File: src/rtl/alu_seq.sv
// rtl/alu_seq.sv - registered ALU with start/busy/done handshake and iterative shift-add multiply
module alu_seq #(
    parameter int WIDTH = 4,
    parameter int CNTW  = $clog2(WIDTH + 1)
) (
    input  logic             clk,
    input  logic             reset,
    input  logic             start,
    input  logic [3:0]       opCode,
    input  logic [WIDTH-1:0] a,
    input  logic [WIDTH-1:0] b,
    output logic             busy,
    output logic             done,
    output logic [WIDTH-1:0] aOut,
    output logic             overFlow,
    output logic             zero,
    output logic             illegalOp
);

    localparam logic [3:0] OP_ADD = 4'b0100;
    localparam logic [3:0] OP_SUB = 4'b0101;
    localparam logic [3:0] OP_OR  = 4'b0110;
    localparam logic [3:0] OP_AND = 4'b0111;
    localparam logic [3:0] OP_NOT = 4'b1000;
    localparam logic [3:0] OP_SHL = 4'b1001;
    localparam logic [3:0] OP_SHR = 4'b1010;
    localparam logic [3:0] OP_MUL = 4'b1011;

    typedef enum logic {IDLE, MUL} state_t;

    state_t               state, next_state;
    logic [2*WIDTH-1:0]   mcand, acc, acc_next;
    logic [WIDTH-1:0]     mplier;
    logic [CNTW-1:0]      cnt;
    logic                 mul_last, mul_ovf;
    logic [WIDTH:0]       sum;
    logic                 shl_lost;
    logic [WIDTH-1:0]     sc_val;
    logic                 sc_ovf, sc_ill;

    assign busy     = (state == MUL);
    assign mul_last = (state == MUL) && (cnt == CNTW'(WIDTH - 1));
    assign acc_next = acc + (mplier[0] ? mcand : '0);
    assign mul_ovf  = |acc_next[2*WIDTH-1:WIDTH];
    assign sum      = {1'b0, a} + {1'b0, b};

    // A left shift loses bits if shifting back does not restore the operand.
    assign shl_lost = (b >= WIDTH'(WIDTH)) ? (a != '0) : (((a << b) >> b) != a);

    always_ff @(posedge clk) begin
        if (reset) state <= IDLE;
        else       state <= next_state;
    end

    always_comb begin
        next_state = state;
        case (state)
            IDLE:    if (start && opCode == OP_MUL) next_state = MUL;
            MUL:     if (mul_last) next_state = IDLE;
            default: next_state = IDLE;
        endcase
    end

    always_comb begin
        sc_val = aOut;
        sc_ovf = 1'b0;
        sc_ill = 1'b0;
        case (opCode)
            OP_ADD: if (sum[WIDTH]) sc_ovf = 1'b1; else sc_val = sum[WIDTH-1:0];
            OP_SUB: if (a < b) sc_ovf = 1'b1; else sc_val = a - b;
            OP_OR:  sc_val = a | b;
            OP_AND: sc_val = a & b;
            OP_NOT: sc_val = ~a;
            OP_SHL: if (shl_lost) sc_ovf = 1'b1; else sc_val = a << b;
            OP_SHR: sc_val = a >> b;
            OP_MUL: sc_val = aOut;
            default: sc_ill = 1'b1;
        endcase
    end

    always_ff @(posedge clk) begin
        if (reset) begin
            aOut      <= '0;
            overFlow  <= 1'b0;
            zero      <= 1'b1;
            illegalOp <= 1'b0;
            done      <= 1'b0;
            cnt       <= '0;
            mcand     <= '0;
            mplier    <= '0;
            acc       <= '0;
        end else begin
            done <= 1'b0;
            if (state == IDLE && start) begin
                if (opCode == OP_MUL) begin
                    mcand  <= {{WIDTH{1'b0}}, a};
                    mplier <= b;
                    acc    <= '0;
                    cnt    <= '0;
                end else begin
                    aOut      <= sc_val;
                    overFlow  <= sc_ovf;
                    illegalOp <= sc_ill;
                    zero      <= (sc_val == '0);
                    done      <= 1'b1;
                end
            end else if (state == MUL) begin
                acc    <= acc_next;
                mcand  <= mcand << 1;
                mplier <= mplier >> 1;
                cnt    <= cnt + 1'b1;
                // Last iteration folds its partial product straight into the result.
                if (mul_last) begin
                    done      <= 1'b1;
                    overFlow  <= mul_ovf;
                    illegalOp <= 1'b0;
                    if (!mul_ovf) aOut <= acc_next[WIDTH-1:0];
                    zero <= ((mul_ovf ? aOut : acc_next[WIDTH-1:0]) == '0);
                end
            end
        end
    end

endmodule
File: config.mk
export PLATFORM = ihp-sg13g2
export DESIGN_NAME = alu_seq
export DESIGN_NICKNAME = d
export VERILOG_FILES = /design/src/rtl/alu_seq.sv
export SDC_FILE = /design/constraint.sdc
export NUM_CORES = 1
export LEC_CHECK = 0
export BUFFER_PORTS_ARGS = -buffer_cell sg13g2_buf_2
export CORE_MARGIN = 30
export CORE_UTILIZATION = 34
export DETAILED_ROUTE_END_ITERATION = 7
export SYNTH_ARGS = -nofsm -noshare
export SYNTH_HDL_FRONTEND = slang
export SYNTH_SLANG_ARGS = --single-unit
File: constraint.sdc
create_clock -name clk -period 2.6 [get_ports clk]
set_clock_uncertainty 0.1 [all_clocks]
set_input_delay 0.39 -clock clk [delete_from_list [all_inputs] [get_ports clk]]
set_output_delay 0.39 -clock clk [all_outputs]
set_load 0.05 [all_outputs]
==> results of run 1 <==
cells in the mapped netlist, types with 2 or more instances:
| library cell | n | share of area (%) |
|---|---|---|
| nor3_1 | 12 | 2.1 |
| a22oi_1 | 13 | 2.7 |
| a21o_1 | 11 | 2.6 |
| inv_1 | 27 | 2.8 |
| a221oi_1 | 14 | 3.9 |
| nand2b_2 | 2 | 0.55 |
| or2_1 | 6 | 1.0 |
| nor4_1 | 3 | 0.62 |
| and3_1 | 4 | 0.96 |
| o21ai_1 | 34 | 5.8 |
| xnor2_1 | 9 | 2.5 |
| buf_4 | 3 | 0.83 |
| nor2_1 | 59 | 8.1 |
| a21oi_1 | 53 | 9.1 |
| nand2b_1 | 5 | 0.86 |
| nand2_1 | 46 | 6.3 |
| nand3b_1 | 5 | 1.2 |
| or4_1 | 3 | 0.83 |
| mux2_1 | 2 | 0.69 |
| nand4_1 | 6 | 1.2 |
| buf_1 | 28 | 3.9 |
| and2_1 | 13 | 2.2 |
| nand3_1 | 17 | 2.9 |
| nor2b_1 | 9 | 1.5 |
| xor2_1 | 8 | 2.2 |
| buf_2 | 5 | 0.86 |
| dfrbpq_1 | 32 | 30 |
cell families after synthesis:
kind of cell,share of synthesized area [%]
multiplexers,1.07
buffers and inverters,8.77
other,0.138
flip-flops,29.7
AO/OA/AOI/OAI,24.4
AND/OR/NAND/NOR,31.2
XOR/XNOR,4.68
routing by layer:
metal   track usage (%)  vias up
Metal5                0        -
Metal4            0.195        0
Metal3             7.05      114
Metal2             10.6     1382
Metal1                -     1591
metrics by stage:
stage	cells	hold WS [ns]	utilization (%)	setup WS (ns)
floorplan	467	0.181	-	0.804
global placement	480	0.193	37.2	0.544
detailed placement	480	0.197	37.2	0.498
CTS	489	0.207	38.0	0.616
global route	489	0.236	38.0	0.523
finish	489	0.204	38.0	0.666
critical path: stages (launching register included):
cell,delay (ns)
dfrbpq_1,0.23
and2_2,0.12
a221oi_1,0.22
o21ai_1,0.13
a221oi_1,0.18
mux2_2,0.23
xor2_1,0.10
nand2b_2,0.11
a21o_2,0.18
a221oi_1,0.18
cell type report:
| class | instances | area (µm²) | area share [%] |
|---|---|---|---|
| multi-input combinational | 339 | 3240 | 56.6 |
| clock buffer | 9 | 131 | 2.28 |
| inverter | 27 | 147 | 2.57 |
| sequential | 32 | 1570 | 27.4 |
| timing repair buffer | 50 | 405 | 7.07 |
| tie | 32 | 232 | 4.06 |
power by group:
part           switching, mW  total, mW  internal (mW)
clock network          0.114      0.241          0.126
registers            0.00701      0.684          0.677
logic                  0.106      0.159         0.0527
total                  0.227       1.08          0.856
registers in the layout, summed over array words and instances, names as in the netlist:
| signal | flops |
|---|---|
| aOut | 4 |
| overFlow | 1 |
| acc | 8 |
| done | 1 |
| mplier | 4 |
| illegalOp | 1 |
| zero | 1 |
| mcand | 8 |
| busy | 1 |
| cnt | 3 |
path summary, 6_finish.rpt:
path / end / startpoint / slack, ns
max: aOut[1] / mcand[0] / 0.67
min reg2reg: mplier[1] / mplier[1] / 0.20
max reg2reg: aOut[1] / mcand[0] / 0.67
min: mplier[1] / mplier[1] / 0.20
==> results.toml, run 1 <==
[synthesis]
synthFlopType = "dfrbpq_1"
synthCells = 436
syn_avg_cell_area_um2 = 12.1
yosysWarnings = 1
seq_area_frac_synth_pct = 29.7
ys_types = 34
ys_ff_latch = 32
syn-cell-area_um2 = 5280

[clock_network]
cts_root_buffer = "buf_4"
clock_latency_ns = 0.22
cts-buffers-inserted = 9
cts_hold_buf = 0
cts_max_path_buffers = 2
cts_tree = "built"
htreeDepth = 3
cts_resized = 0
cts_sinks = 32
path_clk_slew_ns = 0.04
cts_setup_buffers = 0

[grt]
grt_pass1_wl_um = 17800
antenna_found_initial = 0
grt-ovfl-total = 0
grt_max_degree = 9
first_global_vias = 2976
grt_util_all_layers_pct = 4.37

[setup_path]
cp-start-kind = "flip-flop"
crit_type = "flip-flop to flip-flop"
crit_path_end_kind = "flip-flop"
crit_arrival_ns = 1.90
cp_max_fo = 6
ff2ff_path_depth = 9
required_ns = 2.56

[placed_design]
placed_cell_area_um2 = 5590
io_buffer_count = 23
place.gp.congestion = 0.487
hpwl_um = 8790

[worst_hold_path]
min_path_type = "flip-flop to flip-flop"
hold_depth = 2

[sta]
setup_viol = 0
fanout_violations = 0
tns_ns = 0
min_period_ns = 1.93
clock.fmax_mhz = 517
tightest_slew_ns = 0.288
rsz0062_at_grt = "no"
post-route-period-util_pct = 74.4
drv_slew = 0
finalHoldViolations = 0
slew_headroom_pct = 88.5

[pwr]
p_leak_nw = 593
power_mw = 1.08
powerDensity_nw_per_um2 = 189
ir_drop_uv = 1410

[finish]
design_area_um2 = 5720
area_growth_pct = 8.42
layout_commonest_cell = "nor2_1"
diodes = 0
drive_gt1_share_pct = 7.57
fillerInstances = 1011
nNetsFinal = 506
layout_common_cells = "59 x nor2_1, 53 x a21oi_1, 46 x nand2_1, 34 x o21ai_1"

[die]
ios = 24
initial_utilization_pct = 35.1
fp.dieH_um = 185
core_area_um2 = 15000
nWellTaps = 0
placementRows = 32
dieArea_um2 = 34100
die_x_um = 185

[flow_run]
max_cap_violations = 0

[detailed_routing]
vias = 3087
drt_first_pass_iters = 4
wl_per_cell_um = 22.1
via_per_inst = 6.31
drtAntennaViolNets = 0
wl_metal3_um = 5020
wl_metal2_um = 5280
top_layer = "Metal4"
first_iter_violations = 208
wl_um = 10800
wl_metal4_um = 519
remaining_drc_errors = 0

[run_status]
outcome = "complete, no violations"
No activity file was read; power rests on OpenSTA's default activity.
==> inputs of run 2 (changes only) <==
- ABC_AREA: default -> 1
- clock period: 2.6 -> 1.89 ns (I/O delays scaled with it)
==> run 2 against run 1 <==
Effect of this change: clock power up 40%; largest power group unchanged; sequential power is 38% higher; routed wire length shrank 10%; sequential share of layout area increased by 0.80 points; register-to-register slack worse by 0.58 ns; total power rose by 37%; final cell count increased by 4.9%.
==> results.toml, run 2 <==
[die]
nWellTaps = 0
fp.dieH_um = 175
core_area_um2 = 13000
die_x_um = 175
ios = 24
placementRows = 30
dieArea_um2 = 30600
initial_utilization_pct = 34.7

[sta]
slew_headroom_pct = 86.3
tightest_slew_ns = 0.343
fanout_violations = 0
rsz0062_at_grt = "yes"
finalHoldViolations = 0
setup_viol = 0
timing.final.ws_setup_ns = 0.0841
clock.fmax_mhz = 554
hold_slack_ns = 0.128
min_period_ns = 1.81
post-route-period-util_pct = 95.6
drv_slew = 0
tns_ns = 0

[flow_run]
max_cap_violations = 0

[setup_path]
cp-start-kind = "flip-flop"
crit_arrival_ns = 1.82
required_ns = 1.90
critPathTopFamily = "simple AND/OR/NAND/NOR gates"
crit_top_cell = "nand2_2"
cp_max_fo = 8
critical-path-slowest-cell = "dfrbpq_2"
crit_type = "flip-flop to flip-flop"
crit_path_end_kind = "flip-flop"
slowest_delay_ns = 0.24
crit_buf_inv = 1
worstPathCellList = "nand3_1 > nor2b_1 > nand2_1 > nand2_2 > nand2_2 > nand2_2 > nand2_2 > nand2_2 > xor2_1 > nor2_1 > nor2b_2 > buf_1 > nand3_1 > nand2_2 > nor2b_1 > nand2_1 > nand2_1 > nand2_1 > nand2_1"

[placed_design]
place.gp.congestion = 0.479
hpwl_um = 7860
pre_cts_ws_ns = -0.107
io_buffer_count = 23

[synthesis]
synth.area.top_cells = "dfrbpq_1 35%, nand2_1 12%, a21oi_1 9.9%"
yosys.area_share.simple_pct = 35.5
syn-cell-area_um2 = 4490
yosysMostFrequentCell = "nand2_1"
synth_compound_area_share_pct = 18.1
synth_xor_area_share_pct = 3.23
ys_types = 25
ys_ff_latch = 32
ys_top_cells_by_count = "75 x nand2_1, 49 x a21oi_1, 42 x inv_1, 35 x nand3_1, 35 x nor2_1"
synth_largest_area_cell = "dfrbpq_1"
yosys.area.top_type_share_pct = 34.9
seq_area_frac_synth_pct = 34.9
synth_comb_area_leader = "simple AND/OR/NAND/NOR gates"
syn_avg_cell_area_um2 = 11.8
synthCells = 380
synthFlopType = "dfrbpq_1"
synthMuxAreaShare_pct = 0
yosysWarnings = 1

[pwr]
ir_drop_uv = 2760
powerDensity_nw_per_um2 = 268
power_mw = 1.49
p_leak_nw = 474

[grt]
grt_max_degree = 9
grt-ovfl-total = 0
grt_util_all_layers_pct = 4.39
grt_pass1_wl_um = 15900
antenna_found_initial = 0
first_global_vias = 2675

[finish]
area_growth_pct = 23.9
nNetsFinal = 530
top_regs = "acc: 8 flops, mcand: 8 flops"
diodes = 0
layout_commonest_cell = "buf_1"
drive_gt1_share_pct = 10.7
layout_common_cells = "77 x buf_1, 72 x nand2_1, 49 x a21oi_1, 42 x inv_1"

[detailed_routing]
wl_per_cell_um = 18.9
vias = 2779
remaining_drc_errors = 0
drtAntennaViolNets = 0
via_per_inst = 5.42
wl_um = 9700
first_iter_violations = 112
wl_metal4_um = 317
wl_metal3_um = 4180
wl_metal2_um = 5200
drt_first_pass_iters = 4

[clock_network]
clock_latency_ns = 0.23
cts_tree = "built"
cts_root_buffer = "buf_4"
cts_hold_buf = 0
cts-buffers-inserted = 9
cts_max_path_buffers = 2
htreeDepth = 3
cts_sinks = 32
path_clk_slew_ns = 0.04

[run_status]
outcome = "complete, no violations"

[worst_hold_path]
min_path_type = "primary input to flip-flop"
==> run 2: cell types whose count changed in the layout (fill, tap and decap cells not counted), moves of 7 or more <==
cell,before,now
o21ai_1,34,27
nand2_2,0,13
inv_1,27,42
a221oi_1,14,1
and2_1,13,5
a21o_1,11,0
buf_1,27,77
nand2_1,46,72
nor2_1,59,35
nand3_1,17,35
==> run 2: cell type report <==
type | instances | area (µm²)
multi-input cells | 291 | 2570
clock buffers | 9 | 131
tie cells | 32 | 232
flip-flops and latches | 32 | 1570
fillers | 858 | 7390
inverters | 46 | 258
repair buffers | 103 | 809
==> run 2: timing repair <==
item,in CTS,in global routing
pin swaps,0,11
setup buffers,0,15
gates resized for setup,1,5
endpoints found under the setup margin,3,5
==> run 2: metal layers <==
layer   vias to the layer above  GRT usage (%)  part of all wire (%)
Metal5                        -              0                     0
Metal3                       68           6.78                    43
Metal1                     1510              -                     -
Metal4                        0              0                   3.3
Metal2                     1201           11.3                    54
==> run 2: logic make-up after synthesis <==
kind of cell           Yosys count
AO/OA/AOI/OAI                   87
XOR/XNOR                        10
flip-flops                      32
buffers and inverters           56
other                            1
AND/OR/NAND/NOR                194
==> run 2: metrics by stage <==
step	instance area [µm²]	util, %	cells
floorplan	4720	-	411
global placement	5300	40.9	489
detailed placement	5300	40.9	489
CTS	5430	41.9	498
global route	5560	43.0	513
finish	5560	43.0	513
==> run 2: worst paths after layout <==
| path | start | end | slack, ns | cells past startpoint |
|---|---|---|---|---|
| hold / removal | reset | busy | 0.13 | 2 |
| setup reg to reg | mplier[0] | zero | 0.08 | 19 |
| hold reg to reg | cnt[2] | cnt[2] | 0.20 | 2 |
| setup / recovery | mplier[0] | zero | 0.08 | 19 |
==> run 2: report_power, final <==
group | switching [mW] | internal, mW | total (mW)
Combinational | 0.135 | 0.0731 | 0.208
Clock | 0.162 | 0.174 | 0.337
Sequential | 0.00961 | 0.935 | 0.945
==> inputs of run 3 (changes only) <==
- CORE_ASPECT_RATIO: default -> 1.4
- HOLD_SLACK_MARGIN: default -> 0.08
==> run 3 against run 2 <==
Effect of this change: global-route usage increased by 0.19 points; total power up 0.28%; non-clock buffer count grew 11; design area rose by 2.2%; clock power shrank 2%; utilization grew 1.6 points; via count up 5.9%; sequential cell count did not move; worst setup slack worse by 0.063 ns; first-iteration DRC count up 87%.
==> results.toml, run 3 (same netlist as run 2, synthesis figures left out) <==
[setup_path]
crit_type = "flip-flop to flip-flop"
worstPathCellList = "buf_2 > nand3_1 > nor2b_1 > nand2_2 > nand2_2 > nand2_2 > nand2_2 > nand2_2 > nand3_1 > nand3_1 > buf_1 > buf_1 > buf_1 > buf_1 > buf_1 > buf_1 > buf_1 > nand3_1 > a21oi_1"
crit_top_cell = "buf_1"
required_ns = 1.89
crit_arrival_ns = 1.86
cp-start-kind = "flip-flop"
slowest_delay_ns = 0.23
r2r_setup_slack_ns = 0.02
critical-path-slowest-cell = "dfrbpq_2"
critPathTopFamily = "simple AND/OR/NAND/NOR gates"
crit_path_end_kind = "flip-flop"
cp_max_fo = 8
crit_buf_inv = 8

[finish]
stdcell_count = 524
fillerInstances = 841
seq_area_um2 = 1570
nNetsFinal = 541
drive_gt1_share_pct = 13.0
layout_commonest_cell = "buf_1"
top_regs = "acc: 8 flops, mcand: 8 flops"
layout_common_cells = "86 x buf_1, 66 x nand2_1, 45 x a21oi_1, 42 x inv_1, 35 x nand3_1"
multi_input_area_um2 = 2610
area_growth_pct = 26.6
design_area_um2 = 5690
utilization_pct = 44.5
diodes = 0

[detailed_routing]
wl_metal4_um = 991
wl_um = 10500
drt_first_pass_iters = 4
vias = 2942
remaining_drc_errors = 0
drtAntennaViolNets = 0
wl_per_cell_um = 20.1
first_iter_violations = 209
wl_metal2_um = 5780
wl_metal3_um = 3770
via_per_inst = 5.61

[grt]
grt_max_degree = 9
grt_pass1_wl_um = 16200
grt-ovfl-total = 0
antenna_found_initial = 0
first_global_vias = 2685
grt_util_all_layers_pct = 4.58

[pwr]
p_sw_mw = 0.309
seq_power_share_pct = 63.3
ir_drop_uv = 2240
swShare_pct = 20.7
p_clk_share_pct = 22.1
power.internal_mw = 1.18
p_leak_nw = 455
powerDensity_nw_per_um2 = 263
p_comb_share_pct = 14.5

[flow_run]
max_cap_violations = 0

[sta]
slew_headroom_pct = 88.6
clock.fmax_mhz = 535
tightest_slew_ns = 0.286
finalHoldViolations = 0
min_period_ns = 1.87
timing.final.ws_setup_ns = 0.0211
rsz0062_at_grt = "yes"
tns_ns = 0
post-route-period-util_pct = 98.9
fanout_violations = 0
drv_slew = 0
setup_viol = 0

[die]
dieArea_um2 = 30800
placementRows = 35
ios = 24
core_area_um2 = 12800
initial_utilization_pct = 35.2
nWellTaps = 0
die_x_um = 157
fp.dieH_um = 196

[clock_network]
cts_sinks = 32
path_clk_slew_ns = 0.04
cts_root_buffer = "buf_4"
clock_latency_ns = 0.22
cts-buffers-inserted = 9
cts_tree = "built"
cts_max_path_buffers = 2
htreeDepth = 3
cts_hold_buf = 0

[placed_design]
hpwl_um = 8620
dp.cells = 496
placed_cell_area_um2 = 5350
io_buffer_count = 23
pre_cts_ws_ns = -0.109
place.gp.congestion = 0.501

[run_status]
outcome = "complete, no violations"

[worst_hold_path]
min_path_type = "primary input to flip-flop"
run 3: area by class of cell:
type	count	area share, %
tie	32	4.08
inverter	46	4.53
sequential	32	27.6
clock buffer	9	2.30
timing repair buffer	114	15.5
multi-input combinational	291	45.9
run 3: power by group through the flow:
stage               logic [mW]  registers (mW)  clock network, mW
floorplan                0.111           0.968                  0
global placement         0.205           0.955                  0
detailed placement       0.207           0.956                  0
CTS                      0.208           0.946              0.343
global route             0.242           0.947              0.369
finish                   0.217           0.946              0.331
run 3: worst paths after layout:
path,start,to,cells past startpoint
worst min register to register,cnt[1],cnt[1],2
worst max-delay path,mplier[0],acc[7],19
worst max register to register,mplier[0],acc[7],19
worst min-delay path,reset,aOut[3],2
run 3: timing repair:
action / in CTS / in global routing
endpoints found under the setup margin: 2 / 6
setup buffers: 0 / 22
gates resized for setup: 1 / 16
pin swaps: 0 / 14
run 3: layer usage:
layer | share of wire (%) | GRT usage (%)
Metal4 | 9.4 | 0.187
Metal5 | 0 | 0
Metal3 | 36 | 6.12
Metal2 | 55 | 12.7
run 3: stage by stage:
step	power, mW	hold WS (ns)
after floorplan	1.08	0.174
after global placement	1.16	0.188
after detailed placement	1.16	0.193
after CTS	1.50	0.139
after global routing	1.56	0.133
final	1.49	0.143
